<file path="src/rtl/ps2_pkg.sv">
// Shared definitions for the device-side PS/2 transmitter: FSM states,
// frame bit positions, default timing and the frame bit lookup.
package ps2_pkg;

   typedef enum logic [2:0] {
      IDLE    = 3'd0,
      HOLDOFF = 3'd1,
      BIT_HI  = 3'd2,
      BIT_LO  = 3'd3,
      INHIBIT = 3'd4,
      GAP     = 3'd5
   } state_t;

   // Positions within the 11-bit frame
   localparam logic [3:0] START_IDX = 4'd0;
   localparam logic [3:0] PAR_IDX   = 4'd9;
   localparam logic [3:0] STOP_IDX  = 4'd10;

   // Default timing in system clock cycles (50 MHz -> 12.5 kHz PS2_CLK)
   localparam int HALF_CLKS_DEF = 2000;
   localparam int HOLD_CLKS_DEF = 2500;
   localparam int GAP_CLKS_DEF  = 4000;

   function automatic int max3(input int a, input int b, input int c);
      int m;
      m = (a > b) ? a : b;
      return (m > c) ? m : c;
   endfunction

   // Line level of frame bit idx: start 0, data LSB first, parity, stop 1
   function automatic logic frame_bit(input logic [7:0] data,
                                      input logic       par,
                                      input logic [3:0] idx);
      logic b;
      case (idx)
         START_IDX: b = 1'b0;
         PAR_IDX:   b = par;
         STOP_IDX:  b = 1'b1;
         default:   b = data[idx[2:0] - 3'd1];
      endcase
      return b;
   endfunction

endpackage

</file>
<file path="src/rtl/ps2_sync2.sv">
// Two-flop synchroniser for an asynchronous PS/2 pin level.
// Resets to the idle (released, high) line level.
module ps2_sync2 #(
   parameter logic RST_VAL = 1'b1
) (
   input  logic i_clk,
   input  logic i_rst_n,
   input  logic i_d,
   output logic o_q
);

   logic r_meta;
   logic r_q;

   // Double-register the pin to settle metastability
   always_ff @(posedge i_clk or negedge i_rst_n) begin
      if (!i_rst_n) begin
         r_meta <= RST_VAL;
         r_q    <= RST_VAL;
      end else begin
         r_meta <= i_d;
         r_q    <= r_meta;
      end
   end

   assign o_q = r_q;

endmodule

</file>
<file path="src/rtl/ps2_device_tx.sv">
// Device-side (keyboard end) PS/2 transmitter. Serialises bytes into
// 11-bit frames, generates PS2_CLK itself and drives both lines
// open-drain through *_oe (1 = pull low). A host pulling the clock low
// during a bit aborts the frame, which is then retransmitted in full.
// Optional build macro PS2_TX_ERRINJ_EN adds err_inj, which inverts the
// parity bit of the accepted byte (kept across retransmissions).
module ps2_device_tx
   import ps2_pkg::*;
#(
   parameter int HALF_CLKS = HALF_CLKS_DEF,
   parameter int HOLD_CLKS = HOLD_CLKS_DEF,
   parameter int GAP_CLKS  = GAP_CLKS_DEF
) (
   input  logic       CLOCK_50,
   input  logic       resetn,
   input  logic [7:0] tx_data,
   input  logic       tx_valid,
`ifdef PS2_TX_ERRINJ_EN
   input  logic       err_inj,
`endif
   output logic       tx_ready,
   input  logic       ps2_clk_in,
   input  logic       ps2_dat_in,
   output logic       ps2_clk_oe,
   output logic       ps2_dat_oe,
   output logic       busy,
   output logic       tx_done,
   output logic       tx_aborted
);

   localparam int MAX_CLKS = max3(HALF_CLKS, HOLD_CLKS, GAP_CLKS);
   localparam int CW       = $clog2(MAX_CLKS) + 1;

   localparam logic [CW-1:0] HALF_LD = CW'(HALF_CLKS);
   localparam logic [CW-1:0] HOLD_LD = CW'(HOLD_CLKS);
   localparam logic [CW-1:0] GAP_LD  = CW'(GAP_CLKS);
   // Inhibit is only trusted from the 3rd cycle of a high phase: the
   // released clock needs two synchroniser cycles to read back high.
   localparam logic [CW-1:0] INH_LD  = CW'(HALF_CLKS - 2);
   localparam logic [CW-1:0] ONE     = CW'(1);

   state_t        r_state;
   logic [CW-1:0] r_cnt;
   logic [3:0]    r_idx;
   logic [7:0]    r_data;
   logic          r_par;
   logic          r_clk_oe;
   logic          r_dat_oe;
   logic          r_done;
   logic          r_abort;

   logic          w_clk_s;
   logic          w_dat_s;
   logic          w_par;
   logic          w_last;
   logic          w_inh_win;
   logic [3:0]    w_idx_nxt;

   ps2_sync2 #(.RST_VAL(1'b1)) u_sync_clk (
      .i_clk   (CLOCK_50),
      .i_rst_n (resetn),
      .i_d     (ps2_clk_in),
      .o_q     (w_clk_s)
   );

   ps2_sync2 #(.RST_VAL(1'b1)) u_sync_dat (
      .i_clk   (CLOCK_50),
      .i_rst_n (resetn),
      .i_d     (ps2_dat_in),
      .o_q     (w_dat_s)
   );

`ifdef PS2_TX_ERRINJ_EN
   assign w_par = ~^tx_data ^ err_inj;
`else
   assign w_par = ~^tx_data;
`endif

   assign w_last    = (r_cnt == ONE);
   assign w_inh_win = (r_cnt <= INH_LD);
   assign w_idx_nxt = r_idx + 4'd1;

   // Frame FSM: one shared down-counter reloaded on every state entry
   always_ff @(posedge CLOCK_50 or negedge resetn) begin
      if (!resetn) begin
         r_state  <= IDLE;
         r_cnt    <= '0;
         r_idx    <= START_IDX;
         r_data   <= '0;
         r_par    <= 1'b0;
         r_clk_oe <= 1'b0;
         r_dat_oe <= 1'b0;
         r_done   <= 1'b0;
         r_abort  <= 1'b0;
      end else begin
         r_done  <= 1'b0;
         r_abort <= 1'b0;
         case (r_state)
            IDLE: begin
               r_clk_oe <= 1'b0;
               r_dat_oe <= 1'b0;
               if (tx_valid) begin
                  r_data  <= tx_data;
                  r_par   <= w_par;
                  r_cnt   <= HOLD_LD;
                  r_state <= HOLDOFF;
               end
            end

            HOLDOFF: begin
               if (w_clk_s && w_dat_s) begin
                  if (w_last) begin
                     r_idx    <= START_IDX;
                     r_cnt    <= HALF_LD;
                     r_clk_oe <= 1'b0;
                     r_dat_oe <= ~frame_bit(r_data, r_par, START_IDX);
                     r_state  <= BIT_HI;
                  end else begin
                     r_cnt <= r_cnt - ONE;
                  end
               end else begin
                  r_cnt <= HOLD_LD;
               end
            end

            BIT_HI: begin
               if (!w_clk_s && w_inh_win && (r_idx <= PAR_IDX)) begin
                  r_clk_oe <= 1'b0;
                  r_dat_oe <= 1'b0;
                  r_abort  <= 1'b1;
                  r_cnt    <= HOLD_LD;
                  r_state  <= INHIBIT;
               end else if (w_last) begin
                  r_clk_oe <= 1'b1;
                  r_cnt    <= HALF_LD;
                  r_state  <= BIT_LO;
               end else begin
                  r_cnt <= r_cnt - ONE;
               end
            end

            BIT_LO: begin
               if (w_last) begin
                  r_clk_oe <= 1'b0;
                  if (r_idx == STOP_IDX) begin
                     r_dat_oe <= 1'b0;
                     r_done   <= 1'b1;
                     r_cnt    <= GAP_LD;
                     r_state  <= GAP;
                  end else begin
                     r_idx    <= w_idx_nxt;
                     r_dat_oe <= ~frame_bit(r_data, r_par, w_idx_nxt);
                     r_cnt    <= HALF_LD;
                     r_state  <= BIT_HI;
                  end
               end else begin
                  r_cnt <= r_cnt - ONE;
               end
            end

            INHIBIT: begin
               r_clk_oe <= 1'b0;
               r_dat_oe <= 1'b0;
               if (w_clk_s) begin
                  if (w_last) begin
                     r_idx   <= START_IDX;
                     r_cnt   <= HOLD_LD;
                     r_state <= HOLDOFF;
                  end else begin
                     r_cnt <= r_cnt - ONE;
                  end
               end else begin
                  r_cnt <= HOLD_LD;
               end
            end

            GAP: begin
               r_clk_oe <= 1'b0;
               r_dat_oe <= 1'b0;
               if (w_last) begin
                  r_state <= IDLE;
               end else begin
                  r_cnt <= r_cnt - ONE;
               end
            end

            default: begin
               r_clk_oe <= 1'b0;
               r_dat_oe <= 1'b0;
               r_state  <= IDLE;
            end
         endcase
      end
   end

   assign tx_ready   = (r_state == IDLE);
   assign busy       = (r_state != IDLE);
   assign ps2_clk_oe = r_clk_oe;
   assign ps2_dat_oe = r_dat_oe;
   assign tx_done    = r_done;
   assign tx_aborted = r_abort;

endmodule

</file>
<file path="config.mk">
export PLATFORM = asap7
export DESIGN_NAME = ps2_device_tx
export DESIGN_NICKNAME = d
export VERILOG_FILES = /design/src/rtl/ps2_pkg.sv /design/src/rtl/ps2_sync2.sv /design/src/rtl/ps2_device_tx.sv
export SDC_FILE = /design/constraint.sdc
export NUM_CORES = 1
export LEC_CHECK = 0
export ABC_AREA = 1
export BUFFER_PORTS_ARGS = -buffer_cell BUFx2_ASAP7_75t_R
export CORE_UTILIZATION = 50
export CORNER = TC
export CTS_CLUSTER_SIZE = 16
export DETAILED_ROUTE_END_ITERATION = 10
export HOLD_SLACK_MARGIN = 12.0
export PLACE_DENSITY = 0.69
export SLEW_MARGIN = 20
export SYNTH_ARGS = -nofsm -noshare
export SYNTH_HDL_FRONTEND = slang
export SYNTH_SLANG_ARGS = --single-unit
</file>
<file path="constraint.sdc">
# times in ps, capacitances in fF
create_clock -name CLOCK_50 -period 915 [get_ports CLOCK_50]
set_input_delay 91.5 -clock CLOCK_50 [delete_from_list [all_inputs] [get_ports CLOCK_50]]
set_output_delay 91.5 -clock CLOCK_50 [all_outputs]
set_load 5 [all_outputs]
</file>
* Word-level counts from Yosys, hierarchy flattened
Index checks and enable logic that the tools add are counted.
Storage, ports and cells: flip-flop bits (word level) 37, latch bits 0, memory bits (writable) 0, ROM bits 0, bits of input ports 13, word-level logic and storage cells 104, memories kept 0
Cells by class: $add $sub $neg 3, $mul 0, div/mod/pow operators 0, $lt $le $gt $ge 3, eq/ne operators 20, shift operators 0, mux-type cells 48, bitwise operators 1, reduce and logical (&&, ||, !) cells 16
Operators by type and width (number):
- $mux W13 | 8
- $pmux W13 S6 | 1
- $mux W3 | 10
- $mux W4 | 5
- $ne A2 B2 Y1 const B | 9
- $pmux W3 S6 | 1
- $mux W1 | 17
- $eq A13 B1 Y1 const B | 1
- $le A13 B11 Y1 const B | 1
- $sub A13 B1 Y13 const B | 1
- $eq A4 B4 Y1 const B | 3
- $mux W12 | 1
- $pmux W4 S3 | 1
- $pmux W1 S3 | 3
- $reduce_and A8 Y1 | 1
- $reduce_xnor A8 Y1 | 1
- $eq A3 B2 Y1 const B | 2
- $eq A3 B3 Y1 const B | 2
- $reduce_bool A3 Y1 | 2
- $reduce_bool A6 Y1 | 1
- $reduce_and A5 Y1 | 1
- $add A4 B1 Y4 const B | 1
- $le A4 B4 Y1 const B | 1
- $logic_not A4 Y1 | 1
- other kinds (13) | 16

* Longest topological paths before layout
Gate-level depths: netlist of the first run.
depth in word-level cells 12, gate-level depth with buffers 11, gate-level depth less buffers 10

* Cells and area by module
From an unflattened synthesis of the first run, not the netlist that was laid out.
Unflattened totals: cells, all modules 349, area, all modules 44.221 um^2
By module, submodules not included:
- ps2_device_tx | instances 1, cells each 339, area each 42.326 um^2, seq. area each 12.510 um^2
- ps2_sync2 | instances 2, cells each 5, area each 0.948 um^2, seq. area each 0.758 um^2

* Worst setup path before layout of the first run
No wires, ideal clock.
path kind register to register, start point reg r_cnt[4], end point reg r_idx[0], arrival 275.0 ps, slack 612.9 ps, stages on the path, launching flop included 11, path buffers 0, period minus slack after synthesis 302.1 ps, cells stage by stage DFFASRHQNx1 NAND2x2 NOR2x2 AND2x4 NAND2x2 NOR2x2 NAND2x2 INVx2 NAND2x2 NAND2x1 OAI21x1
Between the ends: longest elaborated chain between the ends 4, elaborated cells on any way between the ends 7, those cells by class 2 x eq/ne; 4 x mux; 1 x reduce/logical
RTL lines:
- start: declaration | RTL line ps2_device_tx.sv:43 | logic [CW-1:0] r_cnt;
- start signal: assignment | RTL line ps2_device_tx.sv:119 | r_cnt <= r_cnt - ONE;
- start signal: assignment | RTL line ps2_device_tx.sv:138 | r_cnt <= r_cnt - ONE;
- start signal: assignment | RTL line ps2_device_tx.sv:157 | r_cnt <= r_cnt - ONE;
- $eq A13 B1 Y1 (*) | RTL line ps2_device_tx.sv:79 | assign w_last = (r_cnt == ONE);
- $mux W4
- $mux W4, on equally long branches
- $pmux W4 S3
- end signal: assignment | RTL line ps2_device_tx.sv:151 | r_idx <= w_idx_nxt;
- end: declaration | RTL line ps2_device_tx.sv:44 | logic [3:0] r_idx;
Every way passes the cells marked *; elsewhere a longest branch is shown, timed or not. The select of a mux whose other input is x is not followed. A chain may end at the register's enable or synchronous reset.

* Final worst setup path of the first run
start point reg r_cnt[4], end point reg r_cnt[7]
Between the ends: longest elaborated chain between the ends 5, elaborated cells on any way between the ends 15, those cells by class 1 x add/sub; 1 x order compare; 2 x eq/ne; 8 x mux; 3 x reduce/logical
RTL lines:
- $le A13 B11 Y1 | RTL line ps2_device_tx.sv:80 | assign w_inh_win = (r_cnt <= INH_LD);
- $logic_and A1 B1 Y1 (2 in a row) | RTL line ps2_device_tx.sv:127 | if (!w_clk_s && w_inh_win && (r_idx <= PAR_IDX)) begin
- $mux W13 | RTL line ps2_device_tx.sv:127
- $pmux W13 S6 | RTL line ps2_device_tx.sv:98 | case (r_state)
Parallel ways exist; a longest one is shown, timed or not. The select of a mux whose other input is x is not followed.

==> results.md, run 1 <==
- 2680 MHz — Max Fclk
- 0 — Post CTS Setup Buffer Count
- 0 — post-cts gate resize count
- 0 — Setup Viol. Count Final
- 2864 — vias
- 18 — buffers added on ports
- DFFASRHQNx1_ASAP7_75t_R — cell type with the largest total area after synthesis
- done — TritonCTS clock tree
- 0 — number of hold violations in the final report
- 414 ps — crit path DAT
- 347 microns — M3 Wirelength
- 129 uW — cell internal power dissipation
- 4 — router iterations before antenna repair
- 48.1 sq um — post-layout instance area
- 590 microns — total half-perimeter wirelength after legalization and detailed placement
- 24.1% — fraction of final layout cells sized beyond drive strength 1
- 539 ps — pre-CTS setup slack
- 34.0 nW — total leakage power
- 13 — worst-path fanout max
- 266 uW — total power
- 38 — largest net degree at the start of global routing
- 0 — number of hold buffers added after CTS
- 56 ps — Clock Latency Late Sink
- flop — critical path startpoint category
- 32 — distinct cell type count of the synthesized netlist
- 0 — Final Max Slew Viols
- 2652 — via count of the first global-routing pass
- 47.5 sq um — Placed Instance Area
- no — RSZ-0062 raised after global routing
- 129 sq um — full die area
- 0 — DRC violation count after routing
- 458 — final cell count without fillers
- 6.25 — mean number of vias per cell
- BUFx2_ASAP7_75t_R — Clk Tree Root Cell
- 0 ps — Setup TNS Final
- 43.6 sq um — synthesized area
- 34 — number of core rows
- 26.7 ps — Hold Worst Slack
- 9.7% — part of the total power dissipated in the clock network
- 37 — Sinks on Clock Net
- 57 — number of DRC violations after detailed-routing iteration 0
- 28.4% — part of the power in registers
- 51.3% — Sw Ratio
- 32.2% — share of synthesized area occupied by flip-flops and latches
- 44.7% — worst slew margin relative to its limit
- 1350 uV — worst-case vdd ir drop
- 50 microns — wire length on M4
- 11.3 microns — Die Height
- 373 ps — clock period minus final worst setup slack
- 1 — warning count from the yosys run
- 1.59 microns — average wire per standard cell
- reg2reg — crit path kind
- 0 — reported max-cap violation count
- flop — endpoint kind of the worst setup timing path
- 402 — net total in the final layout
- 10.4% — area growth from synthesis to layout
- 0 — ANT cells
- 955 ps — required time reported for the critical path endpoint
- 0.129 sq um — syn_area_per_cell
- in2reg — worst min-delay path category
- 32.2% — area share of the largest cell type after synthesis
- 0 — count of antenna-violating nets left after detailed routing
- 61.9% — part of the total power dissipated in combinational logic
- 85.3 sq um — Core ar.
- 136 uW — switching power summed over all nets
- 37 — post-synthesis register bit count
- 5530 nW/um^2 — P per Cell Area
- 1.26 mm — global-route wire length before repair
- 40.8% — ratio of final minimum period to clock period
- 317 microns — wire length the detailed router placed on M2
- 2 — maximum root-to-sink buffer count
- 542 ps — setup ws final
- 6.95 ps — worst-case clock skew
- completed — outcome
- 2 — H-tree levels
- 43 ps — clock slew at the register clock pins of the worst setup and hold paths
- 0 — total overflow reported by the global router
- 450 — instance count after placement with tap cells included
- 729 microns — Routed Wire Length
- 19 — number of top-level design ports
- 5 — clock buffers created by TritonCTS
- 56.4% — Finished Core Util
- 177 ps — Slew @ Worst Pin
- 51.1% — initial core utilization
- 337 — Cells after Synth
- 0.602 — final weighted congestion of routability-driven global placement
- 11.3 microns — Die X
- DFFASRHQNx1_ASAP7_75t_R 32%, NAND2x1_ASAP7_75t_R 10%, OAI21x1_ASAP7_75t_R 9.4% — ranking of synthesized cells by area
- 7.73% — Global Route Usage Sum
cell usage after synthesis (all sizes together):
master and count:
AND2 12, AND3 11, AND4 6, AO21 18, AO22 1, AOI21 16
BUF 9, DFFASRHQN 37, INV 48, NAND2 57, NAND3 10, NOR2 33
NOR3 4, OA21 13, OA211 3, OAI21 35, OR2 2, OR3 3
OR4 1, TIEHI 1, XNOR2 2, XOR2 15
final timing paths:
check | depth (start not counted) | start | slack [ps] | endpoint
worst max-delay path | 9 | r_cnt[4] | 542 | r_cnt[7]
worst min-delay path | 1 | ps2_clk_in | 27 | u_sync_clk.r_meta
worst max register to register | 9 | r_cnt[4] | 542 | r_cnt[7]
worst min register to register | 1 | u_sync_dat.r_meta | 41 | u_sync_dat.o_q
max in group asynchronous | 1 | resetn | 779 | u_sync_dat.r_meta
min in group asynchronous | 1 | resetn | 59 | r_cnt[0]
placed cells by master (no fill, tap or decap), types with 4 or more instances in the layout:
cell,count
AND4x1_ASAP7_75t_R,5
BUFx2_ASAP7_75t_R,23
NOR2x2_ASAP7_75t_R,4
OA21x2_ASAP7_75t_R,13
INVx2_ASAP7_75t_R,4
NAND2x1_ASAP7_75t_R,50
NAND3x1_ASAP7_75t_R,10
XOR2x2_ASAP7_75t_R,15
AND3x1_ASAP7_75t_R,11
AO21x1_ASAP7_75t_R,18
AND2x2_ASAP7_75t_R,11
TIEHIx1_ASAP7_75t_R,37
INVx1_ASAP7_75t_R,40
DFFASRHQNx1_ASAP7_75t_R,37
NOR2x1_ASAP7_75t_R,29
AOI21x1_ASAP7_75t_R,16
OAI21x1_ASAP7_75t_R,35
NAND2x2_ASAP7_75t_R,7
cells by family after synthesis:
logic type      share of synthesized area, %
compound gates                          21.4
xor+xnor                                6.25
buf+inv                                 7.53
flops                                   32.2
other cells                            0.100
simple gates                            32.5
sequential cells by signal, summed over array words and instances (netlist names):
name / count
r_cnt: 13
r_data: 8
r_idx: 4
r_state: 3
ps2_clk_oe: 1
ps2_dat_oe: 1
r_par: 1
tx_aborted: 1
tx_done: 1
u_sync_clk.o_q: 1
u_sync_clk.r_meta: 1
u_sync_dat.o_q: 1
u_sync_dat.r_meta: 1
worst max-delay path, cell delays in order (launching register included):
cell,delay [ps]
DFFASRHQNx1_ASAP7_75t_R,88
NAND2x2_ASAP7_75t_R,31
NOR2x2_ASAP7_75t_R,19
AND2x4_ASAP7_75t_R,26
NAND2x2_ASAP7_75t_R,14
NOR2x2_ASAP7_75t_R,23
AOI21x1_ASAP7_75t_R,70
INVx2_ASAP7_75t_R,41
AND2x2_ASAP7_75t_R,33
AOI21x1_ASAP7_75t_R,12
power groups by stage:
| stage | registers, mW | clock network, mW | logic (mW) |
|---|---|---|---|
| 6_report | 0.0756 | 0.0257 | 0.165 |
| 5_1_grt | 0.0768 | 0.0275 | 0.174 |
| 4_1_cts | 0.0756 | 0.0261 | 0.165 |
| 3_5_place_dp | 0.0772 | 0 | 0.165 |
| 3_3_place_gp | 0.0769 | 0 | 0.164 |
| 2_1_floorplan | 0.0706 | 0 | 0.160 |
layer usage:
layer	global-route usage [%]	part of all wire, %
M2	19.7	43
M3	14.8	48
M4	1.83	6.9
M5	1.50	1.8
M6	0	0
M7	0	0
area by class of cell:
class / count / area [sq um]
sequential: 37 / 14.0
multi-input combinational: 242 / 26.2
inverter: 48 / 2.30
fill: 517 / 37.1
clock inverter: 3 / 0.262
tap: 68 / 1.98
clock buffer: 5 / 0.365
tie: 37 / 1.62
timing repair buffer: 18 / 1.31
(Power assumes the default switching activity.)
==> run 2, diff against run 1 <==
==> constraint.sdc (replaced) <==
# times in ps, capacitances in fF
create_clock -name CLOCK_50 -period 364 [get_ports CLOCK_50]
set_input_delay 36.4 -clock CLOCK_50 [delete_from_list [all_inputs] [get_ports CLOCK_50]]
set_output_delay 36.4 -clock CLOCK_50 [all_outputs]
set_load 5 [all_outputs]
==> run 2 against run 1 <==
  * Count of clock-buffer cells in the layout is 2 higher
  * Sequential power up 140%
  * First-iteration DRC count increased by 14%
  * Highest routed layer unchanged
  * Clock skew decreased by 0.70 ps
  * Global-route usage up 0.33 points
  * Critical path type unchanged
  * Total power rose to 2.6 times the previous value
  * Sequential share of layout area down 1.2 points
  * Worst setup slack worse by 510 ps
==> results.md, run 2 (synthesis gave the netlist of run 1 again) <==
- completed — outcome
- 17.1% — fraction of M3 tracks used by global routing, +2.4 points
- 35 ps — flop2flop setup slack, -507 ps
- 129 sq um — full die area, unchanged
- 2999 — vias, +4.7%
- 34 — number of core rows, unchanged
- 50 x NAND2x1_ASAP7_75t_R, 40 x INVx1_ASAP7_75t_R, 39 x BUFx2_ASAP7_75t_R, 37 x DFFASRHQNx1_ASAP7_75t_R, 37 x TIEHIx1_ASAP7_75t_R — most used cells in the layout excluding fill and tap cells
- 1.33 mm — global-route wire length before repair, +6.0%
- 8 — worst-path fanout max, -5
- reg2reg — crit path kind
- 425 — net total in the final layout, +5.7%
- 38 ps — clock slew at the register clock pins of the worst setup and hold paths, -4 ps
- 618 microns — total half-perimeter wirelength after legalization and detailed placement, +4.8%
- 2924 — via count of the first global-routing pass, +10%
- 11.3 microns — Die Height, unchanged
- 11.3 microns — Die X, unchanged
- 34.9 ps — setup ws final, -507 ps
- 85.3 sq um — Core ar., unchanged
- BUFx2_ASAP7_75t_R — Clk Tree Root Cell
- 0 — Setup Viol. Count Final, unchanged
- 0 — Post CTS Setup Buffer Count, unchanged
- NAND2x1_ASAP7_75t_R — commonest non-fill, non-tap cell in the layout
- 0 — ANT cells, unchanged
- 36.8 ps — pre-CTS setup slack, -502 ps
- 3040 MHz — Max Fclk, +13%
- 28.3% — fraction of final layout cells sized beyond drive strength 1, +4.2 points
- 10 — Reg2Reg Depth, +1
- 18.8% — M2 track demand over resource, -0.86 points
- 364 ps — crit path DAT, -50 ps
- 0 — Final Max Slew Viols, unchanged
- 54 ps — Clock Latency Late Sink, -2 ps
- 65 — number of DRC violations after detailed-routing iteration 0, +14%
- 0 — DRC violation count after routing, unchanged
- 37 — Sinks on Clock Net, unchanged
- 14000 nW/um^2 — P per Cell Area, +150%
- 701 uW — total power, +160%
- 0 — number of hold violations in the final report, unchanged
- 176 ps — Slew @ Worst Pin, -0.726 ps
- 90.4% — ratio of final minimum period to clock period, +50 points
- 0 — reported max-cap violation count, unchanged
- 36.6 nW — total leakage power, +7.4%
- 58.8% — Finished Core Util, +2.4 points
- 6.23 — mean number of vias per cell, -0.29%
- r_data[2] — Worst Hold Path EP
- 5 — clock buffers created by TritonCTS, unchanged
- 13 — flip-flop count of the largest register, all copies and words added, unchanged
- 3300 uV — worst-case vdd ir drop, +150%
- no — RSZ-0062 raised after global routing
- 399 ps — required time reported for the critical path endpoint, -557 ps
- 51.1% — initial core utilization, unchanged
- r_cnt — largest register by flop count
- 3 — router iterations before antenna repair, -1
- 329 ps — clock period minus final worst setup slack, -44.3 ps
- 6.25 ps — worst-case clock skew, -0.697 ps
- 0 — count of antenna-violating nets left after detailed routing, unchanged
- 0 ps — Setup TNS Final, unchanged
- 1.77% — global-route track usage on M4, -0.064 points
- in2reg — worst min-delay path category
- 38 — largest net degree at the start of global routing, unchanged
- 19 — number of top-level design ports, unchanged
- r_state[2] — Critical R2R Launch
- 18 — buffers added on ports, unchanged
- 0 — total overflow reported by the global router, unchanged
- 15.6 ps — Hold Worst Slack, -11.1 ps
- 3 — number of cells traversed by the worst hold path, +2
- 1.61 microns — average wire per standard cell, +1.2%
- tx_data[2] — start point of the worst hold path
- 2 — maximum root-to-sink buffer count, unchanged
- r_idx[2] — r2r endpoint
- 2 — H-tree levels, unchanged
- flop — endpoint kind of the worst setup timing path
- 775 microns — Routed Wire Length, +6.3%
- M2 — Most Used Layer, Global Route
- 44.9% — worst slew margin relative to its limit, +0.23 points
- r_cnt x13, r_data x8, r_idx x4 — largest registers
- 16 — number of hold buffers added after CTS, +16
- 0 — post-cts gate resize count, unchanged
- done — TritonCTS clock tree
- 8.06% — Global Route Usage Sum, +0.33 points
- flop — critical path startpoint category
- 0.584 — final weighted congestion of routability-driven global placement, -2.9%
- 15.0% — area growth from synthesis to layout
-- run 2: cell types whose count changed in the layout (fill, tap and decap cells not counted), sizes merged --
| cell | before | now |
|---|---|---|
| BUF | 23 | 48 |
| INV | 51 | 49 |
-- run 2: area by class of cell --
type                    instances  area, sq um
clock buffers                   7        0.773
clock inverters                 1       0.0875
fillers                       462         35.1
inverters                      48         2.30
multi-input cells             242         26.2
flip-flops and latches         37         14.0
well taps                      68         1.98
tie cells                      37         1.62
repair buffers                 41         3.09
-- run 2: layer usage --
layer | vias to the layer above | part of all wire (%) | wire length, microns
M1 | 1196 | - | -
M2 | 1682 | 41 | 317
M3 | 107 | 52 | 401
M4 | 14 | 5.7 | 44
M5 | 0 | 1.4 | 11
M6 | 0 | 0 | 0
M7 | - | 0 | 0
-- run 2: worst max path at each step --
stage | cells past startpoint | end | start
finish | 10 | r_idx[2] | r_state[2]
global route | 10 | r_idx[2] | r_state[2]
global placement | 10 | r_idx[1] | r_state[2]
CTS | 10 | r_idx[2] | r_state[2]
floorplan | 10 | r_idx[0] | r_cnt[4]
detailed placement | 9 | r_cnt[1] | r_cnt[10]
-- run 2: power by group --
group	switching [mW]	leakage, nW	internal (mW)
sequential	0.0350	6.23	0.146
combinational	0.267	29.3	0.173
clock	0.0428	1.06	0.0383
-- run 2: worst max-delay path, cell delays in order, from the launching register on --
cell,delay [ps]
DFFASRHQNx1_ASAP7_75t_R,90
INVx4_ASAP7_75t_R,20
NOR2x1_ASAP7_75t_R,30
NAND2x1_ASAP7_75t_R,26
INVx1_ASAP7_75t_R,18
OAI21x1_ASAP7_75t_R,20
NAND2x2_ASAP7_75t_R,27
INVx2_ASAP7_75t_R,17
NAND2x2_ASAP7_75t_R,31
NAND2x1_ASAP7_75t_R,18
OAI21x1_ASAP7_75t_R,10
-- run 2: stage by stage --
step | area (sq um) | cells
floorplan | 45.2 | 373
global placement | 48.1 | 457
detailed placement | 48.1 | 457
CTS | 50.1 | 481
global route | 50.1 | 481
finish | 50.1 | 481
